### src/rtl/rr_grant_scheduler.sv
// N-way round-robin arbiter with bounded tenure; registered outputs, 1-cycle req-to-gnt latency.
// Owner holds until it drops req or hits MAX_HOLD, then hands over back-to-back or goes idle.
module rr_grant_scheduler #(
   parameter int N        = 4,
   parameter int ID_W     = 2,
   parameter int MAX_HOLD = 8,
   parameter int CNT_W    = 8
) (
   input  logic            clock,
   input  logic            reset,
   input  logic [N-1:0]    req,
   output logic [N-1:0]    gnt,
   output logic [ID_W-1:0] gnt_id,
   output logic            busy,
   output logic            timeout
);

   typedef enum logic {IDLE, GRANT} state_t;

   state_t            state, state_n;
   logic [ID_W-1:0]   ptr, ptr_n, gnt_id_n, win;
   logic [CNT_W-1:0]  cnt, cnt_n;
   logic [N-1:0]      gnt_n, cand, owner_oh;
   logic              busy_n, timeout_n, found, at_limit, rel;
   int                idx, nxt;

   // The current owner is masked out so a releasing owner never wins its own handover.
   always_comb begin
      owner_oh         = '0;
      owner_oh[gnt_id] = 1'b1;
      cand             = (state == GRANT) ? (req & ~owner_oh) : req;
      found            = 1'b0;
      win              = '0;
      idx              = 0;
      for (int i = 0; i < N; i++) begin
         idx = int'(ptr) + i;
         if (idx >= N) idx = idx - N;
         if (!found && cand[idx[ID_W-1:0]]) begin
            found = 1'b1;
            win   = idx[ID_W-1:0];
         end
      end
      nxt = int'(win) + 1;
      if (nxt == N) nxt = 0;
   end

   assign at_limit = (cnt == CNT_W'(MAX_HOLD - 1));
   assign rel      = !req[gnt_id] || at_limit;

   always_comb begin
      state_n   = state;
      ptr_n     = ptr;
      cnt_n     = cnt;
      gnt_n     = gnt;
      gnt_id_n  = gnt_id;
      busy_n    = busy;
      timeout_n = 1'b0;
      if (state == GRANT && !rel) begin
         cnt_n = cnt + CNT_W'(1);
      end else begin
         if (state == GRANT) timeout_n = req[gnt_id] && at_limit;
         if (found) begin
            gnt_n      = '0;
            gnt_n[win] = 1'b1;
            gnt_id_n   = win;
            busy_n     = 1'b1;
            cnt_n      = '0;
            ptr_n      = nxt[ID_W-1:0];
            state_n    = GRANT;
         end else begin
            gnt_n   = '0;
            busy_n  = 1'b0;
            state_n = IDLE;
         end
      end
   end

   always_ff @(posedge clock) begin
      if (reset) begin
         state   <= IDLE;
         ptr     <= '0;
         cnt     <= '0;
         gnt     <= '0;
         gnt_id  <= '0;
         busy    <= 1'b0;
         timeout <= 1'b0;
      end else begin
         state   <= state_n;
         ptr     <= ptr_n;
         cnt     <= cnt_n;
         gnt     <= gnt_n;
         gnt_id  <= gnt_id_n;
         busy    <= busy_n;
         timeout <= timeout_n;
      end
   end

endmodule

### config.mk
export PLATFORM = ihp-sg13g2
export DESIGN_NAME = rr_grant_scheduler
export DESIGN_NICKNAME = d
export VERILOG_FILES = /design/src/rtl/rr_grant_scheduler.sv
export SDC_FILE = /design/constraint.sdc
export NUM_CORES = 1
export LEC_CHECK = 0
export BUFFER_PORTS_ARGS = -buffer_cell sg13g2_buf_2
export CAP_MARGIN = 10
export CORE_MARGIN = 20
export CORE_UTILIZATION = 34
export CTS_BUF_LIST = sg13g2_buf_8
export CTS_CLUSTER_DIAMETER = 200
export DETAILED_ROUTE_END_ITERATION = 16
export HOLD_SLACK_MARGIN = 0.06
export SYNTH_ARGS = -nofsm -noshare
export SYNTH_HDL_FRONTEND = slang
export SYNTH_SLANG_ARGS = --single-unit
### constraint.sdc
create_clock -name clock -period 1.5 [get_ports clock]
set_input_delay 0.075 -clock clock [delete_from_list [all_inputs] [get_ports clock]]
set_output_delay 0.075 -clock clock [all_outputs]
set_load 0.005 [all_outputs]
==> impl_metrics.csv, run 1 <==
group,metric,value,unit
power,powerDensity,757,mW/mm^2
critical_path,path_class,"flop to flop",
synthesis,synth_top_cell_area_share,0.411,
route,wl_metal4,70,um
route,drc_errors,0,
synthesis,ys.warnings.count,1,
sta,slew_violations,0,
cts,clockBufferDepth,2,
cells_and_area,multi_input_area,0.00108,mm^2
floorplan,io_pins,14,
sta,drv_fanout,0,
min_path,hold_path_class,"primary input to flop",
cells_and_area,num_antenna_cells,0,
sta,period_needed,1.45,ns
power,cellInternalPower,1.36,mW
power,switchingPower,0.532,mW
cells_and_area,layout_common_cells,"nor2_1, tiehi, dfrbpq_1",
synthesis,avgSynthCellArea,15.6,um^2
cts,cts_tree,"built",
global_route,grt_pass1_wl,6.13,mm
critical_path,crit_fanout,6,
placement,place_hpwl,3.02,mm
cells_and_area,synthToLayoutAreaGrowth,16.3,%
cells_and_area,post_layout_nonfiller_instances,184,
sta,maxSlewHeadroom,0.908,
outcome,status,"finished, final reports clean",
critical_path,critPathSlowestCell,"or3_2",
power,ir_worst_vdd,0.00469,V
sta,tightest_slew,0.230,ns
route,drt_iter0_drc,116,
sta,max_freq,0.688,GHz
critical_path,critPathCaptureType,"flop",
cells_and_area,n_fill_cell,383,
power,power,1.89,mW
cts,clock_sinks,18,
sta,finClkSkew,0.00241,ns
route,ant_nets,0,
global_route,grt_max_degree,9,
power,p_sw_frac,0.281,
cts,clock_latency,0.14,ns
cells_and_area,seq_area,885,um^2
job,max-cap-violations,0,
power,p_leak,226,nW
route,dr_total_vias,1028,
cells_and_area,final_common_cell,"nor2_1",
placement,port_buffers,13,
critical_path,slowest_delay,0.22,ns
synthesis,ys_seq_area_frac,0.411,
cts,cts_buffers,5,
synthesis,ys_top_cells_by_area,"dfrbpq_1, nor2_1, a21oi_1",
global_route,grt_pass1_vias,1025,
floorplan,rows,20,
cts,htree_levels,2,
route,drt-total-wl,3.79,mm
route,avgRoutedWirePerCell,20.6,um
route,wl_metal2,2.23,mm
cts,cts_root_buf,"buf_8",
floorplan,die_h,119,um
synthesis,netlist_instances,138,
cells_and_area,drive_above_1_share,0.147,
synthesis,ys_seq_elements,18,
cts,cts_hold_buf,0,
critical_path,start_kind,"flop",
placement,dp_cells,176,
synthesis,yosys.area.top_type,"dfrbpq_1",
cells_and_area,nNetsFinal,190,
route,drtPass1Iterations,4,
global_route,grt_overflow,0,
sta,setup_viol,0,
synthesis,synth_cell_types,31,
critical_path,critPathArrivalTime,1.48,ns
floorplan,fp.dieW,119,um
placement,place_congestion,0.462,
global_route,grt_util_all_layers,0.0396,
global_route,antenna_found_initial,0,
floorplan,core_region_area,0.00599,mm^2
route,viasPerCell,5.59,
floorplan,start_util,0.358,
synthesis,mappedNetlistArea,0.00215,mm^2
sta,hold_viol_final,0,
critical_path,path_cells,"xnor2_1, buf_1, o21ai_1, nor2_1, mux4_1, or3_2, or2_1, and4_1",
critical_path,critPathRequiredTime,1.53,ns
route,dr_wl_metal3,1.49,mm
floorplan,die_area,0.0143,mm^2
cts,cts.reportedPaths.clkPinSlew,0.02,ns
floorplan,taps,0,
power,power.share.sequential,0.448,
power,pwr-share-comb,0.351,
sta,period_share,0.969,
power,clkPwrFrac,0.201,
## critical path, delay by kind of cell, from the launching register on
kind	cells	cell delay [ns]
AOI/OAI and AO/OA	1	0.17
xor gates and xnor gates	1	0.16
buffers and inverters	1	0.11
DFF	1	0.21
muxes	1	0.19
and+or+nand+nor	4	0.50
## cells by family after synthesis
family / count (synthesis) / synth area share
simple gates: 62 / 0.257
other cells: 1 / 0.00338
flops: 18 / 0.411
xor+xnor: 3 / 0.0203
mux: 5 / 0.0617
buf+inv: 13 / 0.0829
compound gates: 36 / 0.164
## through the flow
step / util / setup WS, ns / cell area [um^2] / TNS [ns] / hold WS, ns
floorplan: - / 0.0873 / 2270 / 0 / 0.128
global placement: 0.393 / 0.0607 / 2350 / 0 / 0.218
detailed placement: 0.393 / 0.0386 / 2350 / 0 / 0.219
CTS: 0.415 / 0.0160 / 2480 / 0 / 0.0677
global route: 0.417 / -0.0209 / 2500 / -0.0549 / 0.0689
finish: 0.417 / 0.0463 / 2500 / 0 / 0.0739
## synth_stat cells (all sizes together)
cell / n
xor2: 1
nor4: 1
a221oi: 1
nand2: 11
a22oi: 7
nor2b: 3
xnor2: 2
or3: 1
a21oi: 15
and2: 3
nor2: 21
dfrbpq: 18
o21ai: 11
nand3b: 4
tiehi: 1
or4: 1
buf: 7
a21o: 2
mux2: 3
mux4: 2
nor3: 4
nand3: 4
nand2b: 5
and4: 1
or2: 3
inv: 6
## power groups by stage
| stage | sequential, mW | clock (mW) | combinational, mW |
|---|---|---|---|
| after floorplan | 0.832 | 0 | 0.559 |
| after global placement | 0.846 | 0 | 0.631 |
| after detailed placement | 0.848 | 0 | 0.646 |
| after CTS | 0.843 | 0.387 | 0.649 |
| after global routing | 0.856 | 0.410 | 0.728 |
| final | 0.847 | 0.381 | 0.663 |
## flip-flops by register name, indices dropped and copies added (netlist names)
register  flops
cnt           8
state         1
gnt           4
ptr           2
timeout       1
gnt_id        2
## final cells by class
| type | instances | area share |
|---|---|---|
| flip-flops and latches | 18 | 0.355 |
| repair buffers | 29 | 0.0952 |
| tie cells | 18 | 0.0523 |
| multi-input cells | 106 | 0.433 |
| clock inverters | 2 | 0.00436 |
| inverters | 6 | 0.0131 |
| clock buffers | 5 | 0.0472 |
## path summary, 6_finish.rpt
kind	cells past startpoint	from	slack (ns)	endpoint
hold / removal	2	reset	0.07	gnt[0]
hold reg to reg	2	gnt[1]	0.30	gnt[1]
setup / recovery	8	ptr[0]	0.05	ptr[1]
setup reg to reg	8	ptr[0]	0.05	ptr[1]
## metal layers
| metal | vias to the layer above | share of wire | GRT usage |
|---|---|---|---|
| Metal5 | - | 0 | 0 |
| Metal3 | 18 | 0.39 | 0.0549 |
| Metal2 | 441 | 0.59 | 0.111 |
| Metal1 | 569 | - | - |
| Metal4 | 0 | 0.018 | 0 |
## what timing repair did
item / 4_1_cts / 5_1_grt
resized for setup: 0 / 4
setup endpoints to repair: 0 / 15
endpoints found under the hold margin: 0 / 0
setup buffers: 0 / 1
Power figures use the tool's default switching activity.
==> inputs of run 2 (changes only) <==
--- a/config.mk
+++ b/config.mk
@@ -13,6 +13,7 @@
 export CTS_CLUSTER_DIAMETER = 200
 export DETAILED_ROUTE_END_ITERATION = 16
 export HOLD_SLACK_MARGIN = 0.06
+export PLACE_DENSITY = 0.64
 export SYNTH_ARGS = -nofsm -noshare
 export SYNTH_HDL_FRONTEND = slang
 export SYNTH_SLANG_ARGS = --single-unit
==> run 2 against run 1 <==
Clock-buffer cell count unchanged. Combinational power up 5.9%. Largest power group unchanged. Clock power about the same. Critical path depth down 1.
==> impl_metrics.csv, run 2 (synthesis results as in run 1) <==
group,metric,value,unit
outcome,status,"finished, final reports clean",
global_route,antenna_found_initial,0,
cells_and_area,synthToLayoutAreaGrowth,18.2,%
cts,htree_levels,2,
placement,place_hpwl,2.96,mm
cts,clockBufferDepth,2,
job,max-cap-violations,0,
power,p_leak,226,nW
floorplan,io_pins,14,
cts,cts.reportedPaths.clkPinSlew,0.02,ns
route,drc_errors,0,
cts,clock_latency,0.14,ns
placement,port_buffers,13,
critical_path,path_delay_family,"simple AND/OR/NAND/NOR gates",
global_route,grt_util_all_layers,0.0386,
floorplan,fp.dieW,119,um
critical_path,r2r_cells,7,
sta,period_needed,1.47,ns
floorplan,start_util,0.358,
min_path,hold_path_class,"primary input to flop",
power,ir_worst_vdd,0.00560,V
critical_path,slowest_delay,0.23,ns
floorplan,taps,0,
cells_and_area,num_antenna_cells,0,
critical_path,critPathSlowestCell,"dfrbpq_1",
critical_path,critPathArrivalTime,1.49,ns
sta,tightest_slew,0.184,ns
sta,max_freq,0.682,GHz
critical_path,start_kind,"flop",
cts,cts_root_buf,"buf_8",
cells_and_area,nNetsFinal,195,
critical_path,critPathRequiredTime,1.53,ns
global_route,grt_pass1_vias,1052,
critical_path,rr_startpoint,"ptr[0]",
floorplan,core_region_area,0.00599,mm^2
cells_and_area,final_common_cell,"nor2_1",
cells_and_area,largest_reg_flops,8,
floorplan,die_h,119,um
cts,cts_tree,"built",
sta,drv_fanout,0,
power,power,1.92,mW
cts,clock_sinks,18,
critical_path,r2r-end,"ptr[1]",
global_route,grt_pass1_wl,6.13,mm
route,dr_total_vias,1078,
cells_and_area,drive_above_1_share,0.148,
cts,cts_buffers,5,
min_path,whs_path_depth,2,
global_route,grt_max_degree,9,
cells_and_area,layout_common_cells,"nor2_1, dfrbpq_1, tiehi",
sta,setup_viol,0,
critical_path,reg2reg_setup_slack,0.03,ns
sta,maxSlewHeadroom,0.927,
critical_path,critPathBufInv,1,
min_path,hp-start,"reset",
placement,place_congestion,0.476,
floorplan,rows,20,
route,drtPass1Iterations,4,
sta,finClkSkew,0.00223,ns
route,drt_iter0_drc,70,
critical_path,path_cells,"xnor2_1, a22oi_1, buf_1, mux4_1, or3_2, or2_1, and4_1",
cells_and_area,largest_registers,"cnt: 8 flops, gnt: 4 flops",
route,viasPerCell,5.70,
sta,slew_violations,0,
critical_path,critPathCaptureType,"flop",
critical_path,crit_fanout,6,
cells_and_area,regMostFlops,"cnt",
min_path,hold_end,"gnt[1]",
critical_path,path_class,"flop to flop",
sta,period_share,0.977,
route,avgRoutedWirePerCell,20.7,um
route,drt-total-wl,3.91,mm
sta,hold_viol_final,0,
route,ant_nets,0,
global_route,grt_overflow,0,
power,powerDensity,757,mW/mm^2
cells_and_area,utilization,0.424,
floorplan,die_area,0.0143,mm^2
sta,hold_slack,0.0778,ns
run 2: changes by cell type in the layout (fill, tap and decap cells not counted):
cell	delta
buf_1	+3
buf_2	+2
dfrbpq_1	+2
dfrbpq_2	-2
nor2_1	-1
nor2_2	+1
run 2: final cells by class:
type / instances / area, um^2
Clock buffer: 5 / 118
Fill cell: 378 / 3450
Tie cell: 18 / 131
Inverter: 6 / 32.7
Multi-Input combinational cell: 106 / 1090
Clock inverter: 2 / 10.9
Sequential cell: 18 / 882
Timing Repair Buffer: 34 / 278
run 2: how the worst max path moves through the flow:
stage               startpoint     end  slack, ns  cells past startpoint
floorplan            gnt_id[0]  ptr[1]       0.09                      8
CTS                     ptr[0]  ptr[1]       0.03                      8
detailed placement      ptr[0]  ptr[1]       0.04                      8
global placement     gnt_id[0]  ptr[1]       0.08                      7
global route            ptr[0]  ptr[1]      -0.04                      7
finish                  ptr[0]  ptr[1]       0.03                      7
run 2: per-stage QoR:
stage	cells	setup TNS (ns)	setup slack, ns	instance area [um^2]
2_1_floorplan	155	0	0.0873	2270
3_3_place_gp	175	0	0.0757	2350
3_5_place_dp	175	0	0.0364	2350
4_1_cts	182	0	0.0275	2480
5_1_grt	189	-0.189	-0.0354	2540
6_report	189	0	0.0341	2540
run 2: timing repair:
| action | CTS | global route |
|---|---|---|
| setup buffers | 0 | 7 |
| gates resized for setup | 0 | 4 |
| hold buffers | 0 | 0 |
| endpoints found under the setup margin | 0 | 15 |
run 2: metal layers:
| layer | track usage | vias to the layer above | wire length, um |
|---|---|---|---|
| Metal1 | - | 580 | - |
| Metal2 | 0.100 | 474 | 2240 |
| Metal3 | 0.0595 | 24 | 1510 |
| Metal4 | 0 | 0 | 153 |
| Metal5 | 0 | - | 0 |
run 2: power by group:
part	internal, mW	switching [mW]
sequential	0.782	0.0575
clock	0.249	0.129
combinational	0.343	0.359
==> inputs of run 3 (changes only) <==
--- a/config.mk
+++ b/config.mk
@@ -7,6 +7,7 @@
 export LEC_CHECK = 0
 export BUFFER_PORTS_ARGS = -buffer_cell sg13g2_buf_2
 export CAP_MARGIN = 10
+export CORE_ASPECT_RATIO = 0.7
 export CORE_MARGIN = 20
 export CORE_UTILIZATION = 34
 export CTS_BUF_LIST = sg13g2_buf_8
@@ -14,6 +15,7 @@
 export DETAILED_ROUTE_END_ITERATION = 16
 export HOLD_SLACK_MARGIN = 0.06
 export PLACE_DENSITY = 0.64
+export SKIP_LAST_GASP = 1
 export SYNTH_ARGS = -nofsm -noshare
 export SYNTH_HDL_FRONTEND = slang
 export SYNTH_SLANG_ARGS = --single-unit
==> constraint.sdc (replaced) <==
create_clock -name clock -period 1.3 [get_ports clock]
set_input_delay 0.065 -clock clock [delete_from_list [all_inputs] [get_ports clock]]
set_output_delay 0.065 -clock clock [all_outputs]
set_load 0.005 [all_outputs]
==> run 3 against run 2 <==
First-iteration DRC count increased by 49%. Sequential power increased by 15%. Via count increased by 11%. Combinational power increased by 47%. The flow now finishes with violations (negative setup slack). Critical path type unchanged.
==> impl_metrics.csv, run 3 (synthesis results as in run 1) <==
group,metric,value,unit
cts,cts.reportedPaths.clkPinSlew,0.03,ns
cts,clock_latency,0.14,ns
sta,period_share,1.11,
global_route,grt_max_degree,9,
critical_path,path_class,"flop to flop",
floorplan,fp.dieW,135,um
cells_and_area,n_fill_cell,335,
cells_and_area,final_common_cell,"buf_1",
floorplan,die_area,0.0144,mm^2
route,wl_metal2,2.25,mm
cells_and_area,nNetsFinal,216,
global_route,grt_overflow,0,
cts,cts_root_buf,"buf_8",
global_route,grt_util_all_layers,0.0415,
min_path,hp-start,"reset",
cts,cts_tree,"built",
sta,max_freq,0.694,GHz
critical_path,reg2reg_setup_slack,-0.14,ns
cells_and_area,num_antenna_cells,0,
floorplan,rows,16,
cells_and_area,post_layout_nonfiller_instances,210,
power,ir_worst_vdd,0.0140,V
sta,hold_viol_final,0,
sta,maxSlewHeadroom,0.908,
critical_path,critPathCaptureType,"flop",
sta,setup_slack,-0.141,ns
placement,place_congestion,0.476,
sta,finClkSkew,0.00233,ns
route,drt-total-wl,4.19,mm
placement,postPlaceCellArea,0.00251,mm^2
sta,rsz0062_at_grt,"yes",
route,wl_metal4,165,um
floorplan,die_h,106,um
critical_path,start_kind,"flop",
cells_and_area,fin_area,0.00280,mm^2
min_path,whs_path_depth,2,
cells_and_area,largest_reg_flops,8,
cells_and_area,layout_common_cells,"buf_1, buf_2, tiehi",
route,dr_total_vias,1197,
power,powerDensity,873,mW/mm^2
cells_and_area,synthToLayoutAreaGrowth,30.3,%
global_route,antenna_found_initial,0,
placement,port_buffers,13,
global_route,grt_pass1_vias,1140,
route,dr_wl_metal3,1.78,mm
critical_path,crit_fanout,6,
cells_and_area,largest_registers,"cnt: 8 flops, gnt: 4 flops",
outcome,violations,"negative setup slack",
floorplan,core_region_area,0.00572,mm^2
placement,pre_cts_slack,-0.121,ns
cells_and_area,drive_above_1_share,0.224,
cts,clockBufferDepth,2,
cts,clock_sinks,18,
route,avgRoutedWirePerCell,20.0,um
cts,htree_levels,2,
outcome,status,"finished, violations left",
critical_path,r2r-end,"ptr[1]",
placement,dp_cells,192,
floorplan,taps,0,
route,drc_errors,0,
job,max-cap-violations,0,
sta,tightest_slew,0.230,ns
global_route,grt_pass1_wl,6.62,mm
route,drt_iter0_drc,104,
route,drtPass1Iterations,4,
floorplan,io_pins,14,
min_path,hold_path_class,"primary input to flop",
sta,setup_viol,15,
cells_and_area,regMostFlops,"cnt",
sta,hold_slack,0.0812,ns
placement,place_hpwl,3.15,mm
route,viasPerCell,5.70,
power,p_leak,199,nW
min_path,hold_end,"gnt_id[0]",
route,ant_nets,0,
sta,drv_fanout,0,
critical_path,rr_startpoint,"ptr[0]",
sta,period_needed,1.44,ns
critical_path,critPathRequiredTime,1.32,ns
critical_path,critPathArrivalTime,1.47,ns
sta,slew_violations,0,
cts,cts_buffers,5,
floorplan,start_util,0.375,
critical_path,r2r_cells,8,
==> run 3: critical path, stage by stage, from the launching register on <==
cell and delay (ns):
dfrbpq_2 0.20, xnor2_1 0.15, buf_1 0.10, o21ai_1 0.15
nor2_2 0.08, mux4_1 0.20, or3_2 0.21, or2_1 0.14
and4_1 0.09
==> run 3: repair_timing <==
| action | 4_1_cts | 5_1_grt |
|---|---|---|
| pin swaps | 7 | 18 |
| gates resized for setup | 4 | 11 |
| hold buffers | 0 | 0 |
| endpoints found under the hold margin | 0 | 0 |
| setup buffers | 7 | 5 |
| endpoints found under the setup margin | 15 | 17 |
==> run 3: power by group <==
| part | switching [mW] | internal, mW | total (mW) |
|---|---|---|---|
| clock network | 0.155 | 0.287 | 0.443 |
| registers | 0.0598 | 0.906 | 0.966 |
| logic | 0.483 | 0.548 | 1.03 |
| total | 0.698 | 1.74 | 2.44 |
==> run 3: how the worst max path moves through the flow <==
| stage | from | to | depth (start not counted) |
|---|---|---|---|
| 2_1_floorplan | gnt_id[0] | ptr[1] | 8 |
| 6_report | ptr[0] | ptr[1] | 8 |
| 4_1_cts | ptr[0] | ptr[1] | 8 |
| 3_3_place_gp | ptr[0] | ptr[1] | 7 |
| 3_5_place_dp | ptr[0] | ptr[1] | 7 |
| 5_1_grt | ptr[0] | ptr[1] | 8 |
==> run 3: through the flow <==
| stage | setup TNS (ns) | util | power, mW |
|---|---|---|---|
| CTS | -0.280 | 0.473 | 2.37 |
| global placement | -0.419 | 0.439 | 1.84 |
| global route | -2.71 | 0.489 | 2.58 |
| finish | -1.15 | 0.489 | 2.44 |
| floorplan | -0.148 | - | 1.61 |
| detailed placement | -0.871 | 0.439 | 1.85 |
==> run 3: final cells by class <==
class	instances	area (um^2)	area share
clock buffers	5	118	0.0422
tie cells	18	131	0.0467
multi-input cells	106	1130	0.404
clock inverters	2	10.9	0.00389
repair buffers	55	490	0.175
flip-flops and latches	18	885	0.317
inverters	6	32.7	0.0117
==> run 3: routing by layer <==
layer | share of wire | track usage
Metal5 | 0 | 0
Metal4 | 0.039 | 0
Metal3 | 0.42 | 0.0621
Metal2 | 0.54 | 0.111
